File: src/rtl/addi_exec_datapath.sv
// rtl/addi_exec_datapath.sv - single-cycle ADDI decode, ALU and 32-entry register file
module addi_exec_datapath #(
  parameter int XLEN   = 32,
  parameter int REG_AW = 5
) (
  input  logic              clk,
  input  logic              rst,
  input  logic [31:0]       inst,
  output logic [XLEN-1:0]   alu_result,
  output logic              reg_wen,
  output logic              illegal,
  input  logic [REG_AW-1:0] dbg_raddr,
  output logic [XLEN-1:0]   dbg_rdata
);

  localparam int          NREG        = 2 ** REG_AW;
  localparam logic [6:0]  OPC_OP_IMM  = 7'b0010011;
  localparam logic [2:0]  F3_ADDI     = 3'b000;

  // Instruction fields
  logic [6:0]        opcode;
  logic [2:0]        funct3;
  logic [REG_AW-1:0] rs1;
  logic [REG_AW-1:0] rd;
  logic [XLEN-1:0]   imm;
  logic [XLEN-1:0]   src1;

  // Architectural registers; entry 0 is never written and is masked on read
  logic [XLEN-1:0]   rf [NREG];

  assign opcode = inst[6:0];
  assign funct3 = inst[14:12];
  assign rs1    = inst[15 +: REG_AW];
  assign rd     = inst[7 +: REG_AW];
  assign imm    = {{(XLEN-12){inst[31]}}, inst[31:20]};

  // Decode: only OP-IMM with funct3 of ADDI is accepted, everything else is illegal
  always_comb begin
    reg_wen = 1'b0;
    illegal = 1'b1;
    if (opcode == OPC_OP_IMM && funct3 == F3_ADDI) begin
      reg_wen = 1'b1;
      illegal = 1'b0;
    end
  end

  // Asynchronous read ports; x0 always reads as zero even before the first reset
  always_comb begin
    src1      = '0;
    dbg_rdata = '0;
    if (rs1 != '0) begin
      src1 = rf[rs1];
    end
    if (dbg_raddr != '0) begin
      dbg_rdata = rf[dbg_raddr];
    end
  end

  // ALU: modular add, driven regardless of legality
  assign alu_result = src1 + imm;

  // Register file update: reset clears everything and overrides the write
  always_ff @(posedge clk) begin
    if (rst) begin
      for (int i = 0; i < NREG; i++) begin
        rf[i] <= '0;
      end
    end else if (reg_wen && rd != '0) begin
      rf[rd] <= alu_result;
    end
  end

endmodule

File: config.mk
export PLATFORM = ihp-sg13g2
export DESIGN_NAME = addi_exec_datapath
export DESIGN_NICKNAME = d
export VERILOG_FILES = /design/src/rtl/addi_exec_datapath.sv
export SDC_FILE = /design/constraint.sdc
export NUM_CORES = 2
export LEC_CHECK = 0
export ABC_AREA = 1
export BUFFER_PORTS_ARGS = -buffer_cell sg13g2_buf_2
export CAP_MARGIN = 10
export CORE_UTILIZATION = 65
export CTS_BUF_LIST = sg13g2_buf_8
export DETAILED_ROUTE_END_ITERATION = 7
export PLACE_DENSITY = 0.86
export SLEW_MARGIN = 20
export SYNTH_ARGS = -nofsm -noshare
export SYNTH_HDL_FRONTEND = slang
export SYNTH_SLANG_ARGS = --single-unit
File: constraint.sdc
create_clock -name clk -period 6.9 [get_ports clk]
set_input_delay 0.69 -clock clk [delete_from_list [all_inputs] [get_ports clk]]
set_output_delay 0.69 -clock clk [all_outputs]
set_load 0.01 [all_outputs]
File: ihp-sg13g2_excerpts/config.mk
# Some lines of ihp-sg13g2/config.mk
# The design's config.mk overrides what is set with ?=.
export DONT_USE_CELLS += \
sg13g2_lgcp_1 \
sg13g2_sighold \
sg13g2_slgcp_1 \
sg13g2_dfrbp_2
export MIN_ROUTING_LAYER    ?= Metal2
export MAX_ROUTING_LAYER    ?= Metal5
File: ihp-sg13g2_excerpts/tech.lef
# Some lines of ihp-sg13g2/lef/sg13g2_tech.lef
LAYER Metal1
  TYPE ROUTING ;
  DIRECTION HORIZONTAL ;
  PITCH 0.42 ;
  WIDTH 0.16 ;
END Metal1
LAYER Metal2
  TYPE ROUTING ;
  DIRECTION VERTICAL ;
  PITCH 0.48 ;
  WIDTH 0.20 ;
END Metal2
LAYER Metal3
  TYPE ROUTING ;
  DIRECTION HORIZONTAL ;
  PITCH 0.42 ;
  WIDTH 0.20 ;
END Metal3
LAYER Metal4
  TYPE ROUTING ;
  DIRECTION VERTICAL ;
  PITCH 0.48 ;
  WIDTH 0.20 ;
END Metal4
LAYER Metal5
  TYPE ROUTING ;
  DIRECTION HORIZONTAL ;
  PITCH 0.42 ;
  WIDTH 0.20 ;
END Metal5
# Some lines of ihp-sg13g2/lef/sg13g2_stdcell.lef
SITE CoreSite
  CLASS CORE ;
  SIZE 0.48 BY 3.78 ;
END CoreSite
File: ihp-sg13g2_excerpts/setRC.tcl
# Some lines of ihp-sg13g2/setRC.tcl
# Resistance in kohm and capacitance in pF, per um of wire. Final timing uses extracted values instead.
set_layer_rc -layer Metal2 -resistance 2.53519E-03 -capacitance 1.69121E-04
set_layer_rc -layer Metal3 -resistance 1.54329E-03 -capacitance 1.82832E-04
set_layer_rc -layer Metal4 -resistance 6.31424E-04 -capacitance 1.66454E-04
set_layer_rc -layer Metal5 -resistance 6.84051E-04 -capacitance 8.57431E-05
set_wire_rc -signal -resistance 2.07259E-03 -capacitance 1.73072E-04
set_wire_rc -clock -resistance 2.48603E-03 -capacitance 1.44812E-04
File: ihp-sg13g2_excerpts/cells.lib
/* An excerpt, not the whole library; the values are those that the flow read. Cells: for some kinds
   of gate, the type with the most total area after synthesis. Some cells of the worst setup path
   after synthesis are included. Some of that path's arcs have their delay table, in full. Where
   several tables fit an arc's edges, the slowest sets its delay; tables that set no delay on this
   path are left out. Further tables are examples, with their first few index points only.
   Everything else is left out. */
/* ihp-sg13g2/lib/sg13g2_stdcell_typ_1p20V_25C.lib */
library (sg13g2_stdcell_typ_1p20V_25C) {
  delay_model : table_lookup;
  capacitive_load_unit (1,pf);
  leakage_power_unit : "1pW";
  time_unit : "1ns";
  voltage_unit : "1V";
  nom_temperature : 25;
  nom_voltage : 1.2;
  operating_conditions (sg13g2_stdcell_typ_1p20V_25C) {
    process : 1;
    temperature : 25;
    voltage : 1.2;
  }
  lu_table_template (TIMING_DELAY_7x7ds1) {
    variable_1 : input_net_transition;
    variable_2 : total_output_net_capacitance;
  }
  power_lut_template (passive_POWER_7x1ds1) {
    variable_1 : input_transition_time;
  }
  cell (sg13g2_buf_16) {
    area : 45.36;
    pin (X) {
      direction : "output";
      function : "A";
      timing () {
        related_pin : "A";
        timing_sense : positive_unate;
        timing_type : combinational;
        cell_fall (TIMING_DELAY_7x7ds1) {
          index_1 ("0.0186, 0.0966, 0.174, 0.3294, 0.6408, 1.263, 2.5074");
          index_2 ("0.001, 0.3744, 0.624, 1.0368, 1.728, 2.88, 4.8");
          values ( \
            "0.0631229, 0.12956, 0.165312, 0.223308, 0.320019, 0.480939, 0.749005", \
            "0.100157, 0.167888, 0.203552, 0.261638, 0.358405, 0.519348, 0.78702", \
            "0.124746, 0.194519, 0.230303, 0.288416, 0.385101, 0.546034, 0.813954", \
            "0.160312, 0.234926, 0.270804, 0.328902, 0.425571, 0.586231, 0.854067", \
            "0.208986, 0.292811, 0.329244, 0.386726, 0.482565, 0.643289, 0.910704", \
            "0.26891, 0.367907, 0.406347, 0.464199, 0.560185, 0.719694, 0.985989", \
            "0.346639, 0.465055, 0.50836, 0.569306, 0.66554, 0.826143, 1.0922" \
          );
        }
      }
    }
    pin (A) {
      direction : "input";
      capacitance : 0.0170499;
    }
  }
  cell (sg13g2_dfrbpq_1) {
    area : 48.9888;
    cell_leakage_power : 510.516;
    pin (Q) {
      direction : "output";
      function : "IQ";
    }
    pin (CLK) {
      direction : "input";
      capacitance : 0.00276968;
      internal_power () {
        rise_power (passive_POWER_7x1ds1) {
          index_1 ("0.0186, 0.0966, 0.174");
          values ( \
            "0.0110468, 0.0106605, 0.0106869" \
          );
        }
      }
    }
    pin (D) {
      direction : "input";
      capacitance : 0.00141962;
    }
    pin (RESET_B) {
      direction : "input";
      capacitance : 0.00508666;
    }
    ff (IQ,IQN) {
      clear : "RESET_B'";
      clocked_on : "CLK";
      next_state : "D";
    }
  }
  cell (sg13g2_nand2_1) {
    area : 7.2576;
    cell_leakage_power : 81.2456;
    pin (Y) {
      direction : "output";
      function : "!(A*B)";
      timing () {
        related_pin : "A";
        timing_sense : negative_unate;
        timing_type : combinational;
        cell_rise (TIMING_DELAY_7x7ds1) {
          index_1 ("0.0186, 0.0966, 0.174, 0.3294, 0.6408, 1.263, 2.5074");
          index_2 ("0.001, 0.0234, 0.039, 0.0648, 0.108, 0.18, 0.3");
          values ( \
            "0.022718, 0.0868603, 0.130096, 0.20142, 0.320847, 0.520133, 0.85146", \
            "0.0437056, 0.129513, 0.174291, 0.246105, 0.365471, 0.565524, 0.89649", \
            "0.0541793, 0.163308, 0.213434, 0.287968, 0.407899, 0.606988, 0.938816", \
            "0.0673349, 0.215685, 0.278617, 0.36541, 0.493274, 0.695091, 1.0268", \
            "0.0822709, 0.29173, 0.37664, 0.49014, 0.644312, 0.865312, 1.20561", \
            "0.0964593, 0.388683, 0.511224, 0.665425, 0.871485, 1.1448, 1.53076", \
            "0.10454, 0.507495, 0.681373, 0.905076, 1.19194, 1.56387, 2.05647" \
          );
        }
      }
    }
    pin (A) {
      direction : "input";
      capacitance : 0.00288593;
    }
    pin (B) {
      direction : "input";
      capacitance : 0.00297812;
    }
  }
  cell (sg13g2_o21ai_1) {
    area : 9.072;
    cell_leakage_power : 126.64;
    pin (Y) {
      direction : "output";
      function : "!((A1+A2)*B1)";
    }
    pin (A1) {
      direction : "input";
      capacitance : 0.00337155;
    }
    pin (A2) {
      direction : "input";
      capacitance : 0.0033406;
    }
    pin (B1) {
      direction : "input";
      capacitance : 0.00320963;
    }
  }
  cell (sg13g2_xnor2_1) {
    area : 14.5152;
    pin (Y) {
      direction : "output";
      function : "!(A^B)";
      timing () {
        related_pin : "B";
        timing_sense : positive_unate;
        timing_type : combinational;
        when : "A";
        cell_rise (TIMING_DELAY_7x7ds1) {
          index_1 ("0.0186, 0.0966, 0.174, 0.3294, 0.6408, 1.263, 2.5074");
          index_2 ("0.001, 0.0234, 0.039, 0.0648, 0.108, 0.18, 0.3");
          values ( \
            "0.0680719, 0.134896, 0.177704, 0.248856, 0.36832, 0.567506, 0.899342", \
            "0.100331, 0.168662, 0.211868, 0.283028, 0.402285, 0.601294, 0.933372", \
            "0.121679, 0.190904, 0.234317, 0.305513, 0.424818, 0.623668, 0.955764", \
            "0.151833, 0.223555, 0.266759, 0.337825, 0.457747, 0.656362, 0.988317", \
            "0.193827, 0.272249, 0.315637, 0.386263, 0.505466, 0.704191, 1.03646", \
            "0.248798, 0.339586, 0.384086, 0.45566, 0.573466, 0.77121, 1.1025", \
            "0.320612, 0.432492, 0.480335, 0.552726, 0.672576, 0.87284, 1.20327" \
          );
        }
      }
    }
    pin (A) {
      direction : "input";
      capacitance : 0.00562179;
    }
    pin (B) {
      direction : "input";
      capacitance : 0.00508831;
    }
  }
}
Use of the excerpt's cells after synthesis:

Cells by type
* dfrbpq_1: number 992, total area 48596.9 um^2
* o21ai_1: number 1594, total area 14460.8 um^2
* nand2_1: number 1345, total area 9761.5 um^2
* buf_16: number 17, total area 771.1 um^2
* xnor2_1: number 20, total area 290.3 um^2
* types not in the excerpt (33): number 3387, total area 31421.7 um^2
* all cells: number 7355, total area 105302.2 um^2

Cell delays on the worst setup path before layout:

OpenSTA, ideal clock, no wires.

* path type: input to output
* arrival at the input port: 0.6900 ns

Arcs
* buf_16: pins A->X, edge in and out fall->fall, slew at the input 0.0000 ns, load capacitance 0.0689 pF, cell delay 0.0663 ns
* buf_16: pins A->X, edge in and out fall->fall, slew at the input 0.0282 ns, load capacitance 0.0378 pF, cell delay 0.0742 ns
* buf_8: pins A->X, edge in and out fall->fall, slew at the input 0.0233 ns, load capacitance 0.0392 pF, cell delay 0.0788 ns
* buf_8: pins A->X, edge in and out fall->fall, slew at the input 0.0302 ns, load capacitance 0.0440 pF, cell delay 0.0838 ns
* buf_16: pins A->X, edge in and out fall->fall, slew at the input 0.0322 ns, load capacitance 0.0363 pF, cell delay 0.0759 ns
* buf_8: pins A->X, edge in and out fall->fall, slew at the input 0.0232 ns, load capacitance 0.0449 pF, cell delay 0.0807 ns
* buf_16: pins A->X, edge in and out fall->fall, slew at the input 0.0323 ns, load capacitance 0.0367 pF, cell delay 0.0760 ns
* buf_8: pins A->X, edge in and out fall->fall, slew at the input 0.0233 ns, load capacitance 0.0382 pF, cell delay 0.0784 ns
* buf_8: pins A->X, edge in and out fall->fall, slew at the input 0.0299 ns, load capacitance 0.0364 pF, cell delay 0.0809 ns
* buf_8: pins A->X, edge in and out fall->fall, slew at the input 0.0294 ns, load capacitance 0.0421 pF, cell delay 0.0827 ns
* buf_8: pins A->X, edge in and out fall->fall, slew at the input 0.0315 ns, load capacitance 0.0360 pF, cell delay 0.0815 ns
* buf_8: pins A->X, edge in and out fall->fall, slew at the input 0.0293 ns, load capacitance 0.0374 pF, cell delay 0.0810 ns
* (+11 left out)
* o21ai_1: pins A1->Y, edge in and out fall->rise, slew at the input 0.0485 ns, load capacitance 0.0031 pF, cell delay 0.0927 ns
* nand3_1: pins B->Y, edge in and out rise->fall, slew at the input 0.0717 ns, load capacitance 0.0029 pF, cell delay 0.0827 ns
* nand2_1: pins B->Y, edge in and out fall->rise, slew at the input 0.0544 ns, load capacitance 0.0107 pF, cell delay 0.0693 ns
* xnor2_1: pins B->Y, edge in and out rise->rise, slew at the input 0.0622 ns, load capacitance 0.0060 pF, cell delay 0.1012 ns
* inv_1: pins A->Y, edge in and out rise->fall, slew at the input 0.0884 ns, load capacitance 0.0090 pF, cell delay 0.0645 ns
* nor2_1: pins A->Y, edge in and out fall->rise, slew at the input 0.0464 ns, load capacitance 0.0060 pF, cell delay 0.0799 ns
* nand2_2: pins B->Y, edge in and out rise->fall, slew at the input 0.0710 ns, load capacitance 0.0057 pF, cell delay 0.0606 ns
* nand2_1: pins A->Y, edge in and out fall->rise, slew at the input 0.0347 ns, load capacitance 0.0029 pF, cell delay 0.0330 ns
* nand2_1: pins A->Y, edge in and out rise->fall, slew at the input 0.0288 ns, load capacitance 0.0084 pF, cell delay 0.0651 ns
* buf_8: pins A->X, edge in and out fall->fall, slew at the input 0.0607 ns, load capacitance 0.0310 pF, cell delay 0.0937 ns
* buf_8: pins A->X, edge in and out fall->fall, slew at the input 0.0284 ns, load capacitance 0.0281 pF, cell delay 0.0773 ns
* and2_1: pins A->X, edge in and out fall->fall, slew at the input 0.0264 ns, load capacitance 0.0100 pF, cell delay 0.0823 ns

* data arrival time: 3.4468 ns
* required time: 6.2100 ns
* slack: 2.7632 ns

==> impl_metrics.json <==
{
  "status": "finished with violations",
  "track_usage_pct": 21.4,
  "crit_path_start_kind": "input port",
  "fin_tns_setup_ps": 0,
  "cp.arrival_ps": 5540,
  "worstHoldPathCells": 2,
  "wl_per_cell_um": 37.0,
  "final_util_pct": 72.2,
  "regToRegStartpoint": "rf[23][0]$_SDFFCE_PN0P_",
  "grt_first_pass_wirelength_mm": 465,
  "htreeDepth": 5,
  "setup_ws_ps": 670,
  "design_area_um2": 116000,
  "p_sw_share_pct": 20.9,
  "vias_per_cell": 7.13,
  "whs_ps": 290,
  "area_growth_pct": 10.4,
  "io_pins": 105,
  "hpwlAfterDp_mm": 251,
  "die_area_um2": 191000,
  "cp_slowest_cell": "buf_1",
  "hold_start": "rf[5][20]$_SDFFCE_PN0P_",
  "rows": 106,
  "total_power_mw": 12.6,
  "synth_warnings": 1,
  "n_antenna_cell": 0,
  "clock_skew_ps": 19.0,
  "netlist_instances": 7355,
  "reg2reg_slack_ps": 2570,
  "core_um2": 161000,
  "rsz0062_at_grt": "false",
  "synth.cell_area_um2": 105000,
  "clk_pin_slew_worst_paths_ps": 30,
  "tapCellCount": 0,
  "place_ws_ps": 941,
  "grt_start_max_net_pins": 17,
  "critical_path.max_fanout": 8,
  "seqPwrFrac_pct": 61.5,
  "post_cts_resized": 0,
  "placed_area_um2": 112000,
  "r2r_cells": 44,
  "synth_cell_types": 38,
  "violations": "max-fanout violations",
  "hold_violations": 0,
  "synthFlopType": "dfrbpq_1",
  "top_register": "rf",
  "finalCritPeriodShare_pct": 90.3,
  "critPathLaunch": "inst[17]",
  "min-delay-path-class": "flop to flop",
  "first_iter_violations": 7840,
  "synth_comb_area_leader": "compound AO/OA/AOI/OAI gates",
  "vias": 62900,
  "slew_headroom_pct": 64.4,
  "cts_tree": "done",
  "peakVddDrop_v": 0.00419,
  "ctsHoldBuffers": 0,
  "gp_congestion": 0.597,
  "crit_top_cell": "nand2_2",
  "largest_reg_flops": 992,
  "grt_pass1_vias": 57100,
  "p_leak_nw": 3350,
  "clkPwrFrac_pct": 27.5,
  "cts_setup_buffers": 0,
  "dr.pass1.iters": 5,
  "cp-end-kind": "output port",
  "fanout_violations": 1,
  "synth.area.mux_share_pct": 0.775,
  "worst_pin_slew_ps": 892,
  "drcViolationCount": 0,
  "antenna_found_initial": 0,
  "seq_area_frac_synth_pct": 46.1,
  "cts-root-buf": "buf_8",
  "synth-compound-area-share_pct": 23.5,
  "synth-simple-area-share_pct": 19.3,
  "drive_gt1_share_pct": 4.47,
  "postRouteAntennaNets": 0,
  "internal_power_mw": 9.99,
  "stdcell_count": 8820,
  "ys_ff_latch": 992,
  "drv_slew": 0,
  "period_minus_slack_ps": 6230,
  "slowest_delay_ps": 270,
  "die_x_um": 438,
  "fmax_mhz": 161,
  "cts.sinks": 992,
  "r2r-end": "rf[3][31]$_SDFFCE_PN0P_",
  "synth_xor_area_share_pct": 0.303,
  "powerDensity_nw_per_um2": 109,
  "critPathKind": "input port to output port",
  "num-nets-final": 8856,
  "drt-total-wl_mm": 327,
  "syn_area_per_cell_um2": 14.3,
  "switchingPower_mw": 2.65,
  "start_util_pct": 65.3,
  "top_regs": "rf: 992 flops",
  "holdPathEnd": "rf[5][20]$_SDFFCE_PN0P_",
  "clk-insertion-delay-late_ps": 470,
  "dpl.cell_count": 8641,
  "pwr-share-comb_pct": 11.0,
  "cp_data_required_time_ps": 6210,
  "maxCapViolCount": 0,
  "grt_overflow": 0,
  "cts_buffer_depth": 4,
  "numPortBuffers": 104,
  "numCtsBuffers": 174,
  "finalSetupViolations": 0,
  "fp.dieH_um": 438
}
==> cells in the mapped netlist (5+ instances only) <==
cell type  count  area [um2]
nor2_2         8        87.1
nor3_1        27         245
a21oi_1      693        6290
nor4_1        20         218
xnor2_1       20         290
inv_2          5        36.3
and2_1        19         172
mux2_1        45         816
dfrbpq_1     992       48600
a221oi_1     118        1710
buf_4         72        1050
nor2b_1       32         290
nand2_1     1345        9760
a21oi_2        7         102
buf_16        17         771
a21o_1        43         546
o21ai_1     1594       14500
nand4_1       17         185
nand2b_1     197        1790
a22oi_1      147        1590
nand3b_1      25         318
inv_1        408        2220
nor2_1       275        2000
buf_2         76         689
buf_1        498        3610
nand2_2       80         871
nand3_1      465        4220
buf_8         88        2080
==> cell type report <==
class	instances	area (um2)
clock buffer	178	4200
sequential	992	48600
timing repair buffer	1046	7780
clock inverter	1	10.9
inverter	417	2330
multi-input combinational	5194	46200
tie	992	7200
fill	7650	44900
==> power groups by stage <==
stage | Combinational, mW | Sequential [mW] | Clock [mW]
after detailed placement | 1.30 | 7.86 | 0
after global placement | 1.28 | 7.86 | 0
after floorplan | 0.917 | 7.86 | 0
final | 1.38 | 7.77 | 3.48
after global routing | 1.47 | 7.77 | 3.61
after CTS | 1.31 | 7.77 | 3.39
==> critical path, delay by kind of cell <==
kind                   cells  cell delay, ps
AOI/OAI and AO/OA          4             420
buffers and inverters     12            2300
and+or+nand+nor           22            2130
==> cell families (layout without fill, tap and decap cells) <==
kind of cell           count (synthesis)  after routing
AO/OA/AOI/OAI                       2602           2602
XOR/XNOR                              22             22
buffers and inverters               1168           1642
flip-flops                           992            992
multiplexers                          45             45
other                                  1            992
AND/OR/NAND/NOR                     2525           2525
==> cells in the final DEF, fill, tap and decap left out, types with 118 or more instances in the layout <==
| master | count |
|---|---|
| dfrbpq_1 | 992 |
| buf_1 | 942 |
| inv_1 | 408 |
| buf_8 | 178 |
| a21oi_1 | 693 |
| nand2b_1 | 197 |
| tiehi | 992 |
| nand3_1 | 465 |
| nand2_1 | 1345 |
| a221oi_1 | 118 |
| nor2_1 | 275 |
| o21ai_1 | 1594 |
| a22oi_1 | 147 |
==> worst max-delay path by stage <==
stage / endpoint / slack (ps) / cells past startpoint
floorplan: alu_result[31] / 2760 / 35
global placement: alu_result[30] / 1070 / 39
detailed placement: alu_result[30] / 940 / 39
CTS: alu_result[30] / 940 / 38
global route: alu_result[31] / 390 / 41
finish: alu_result[30] / 670 / 38
==> routing by layer <==
metal | routed length, um | vias to the layer above | track usage, % | part of all wire (%)
Metal1 | - | 27700 | - | -
Metal2 | 122000 | 28500 | 45.5 | 37
Metal3 | 148000 | 6270 | 35.7 | 45
Metal4 | 50000 | 442 | 4.48 | 15
Metal5 | 6250 | - | 0.884 | 1.9
Note: power is estimated with default switching activity, not from simulation.
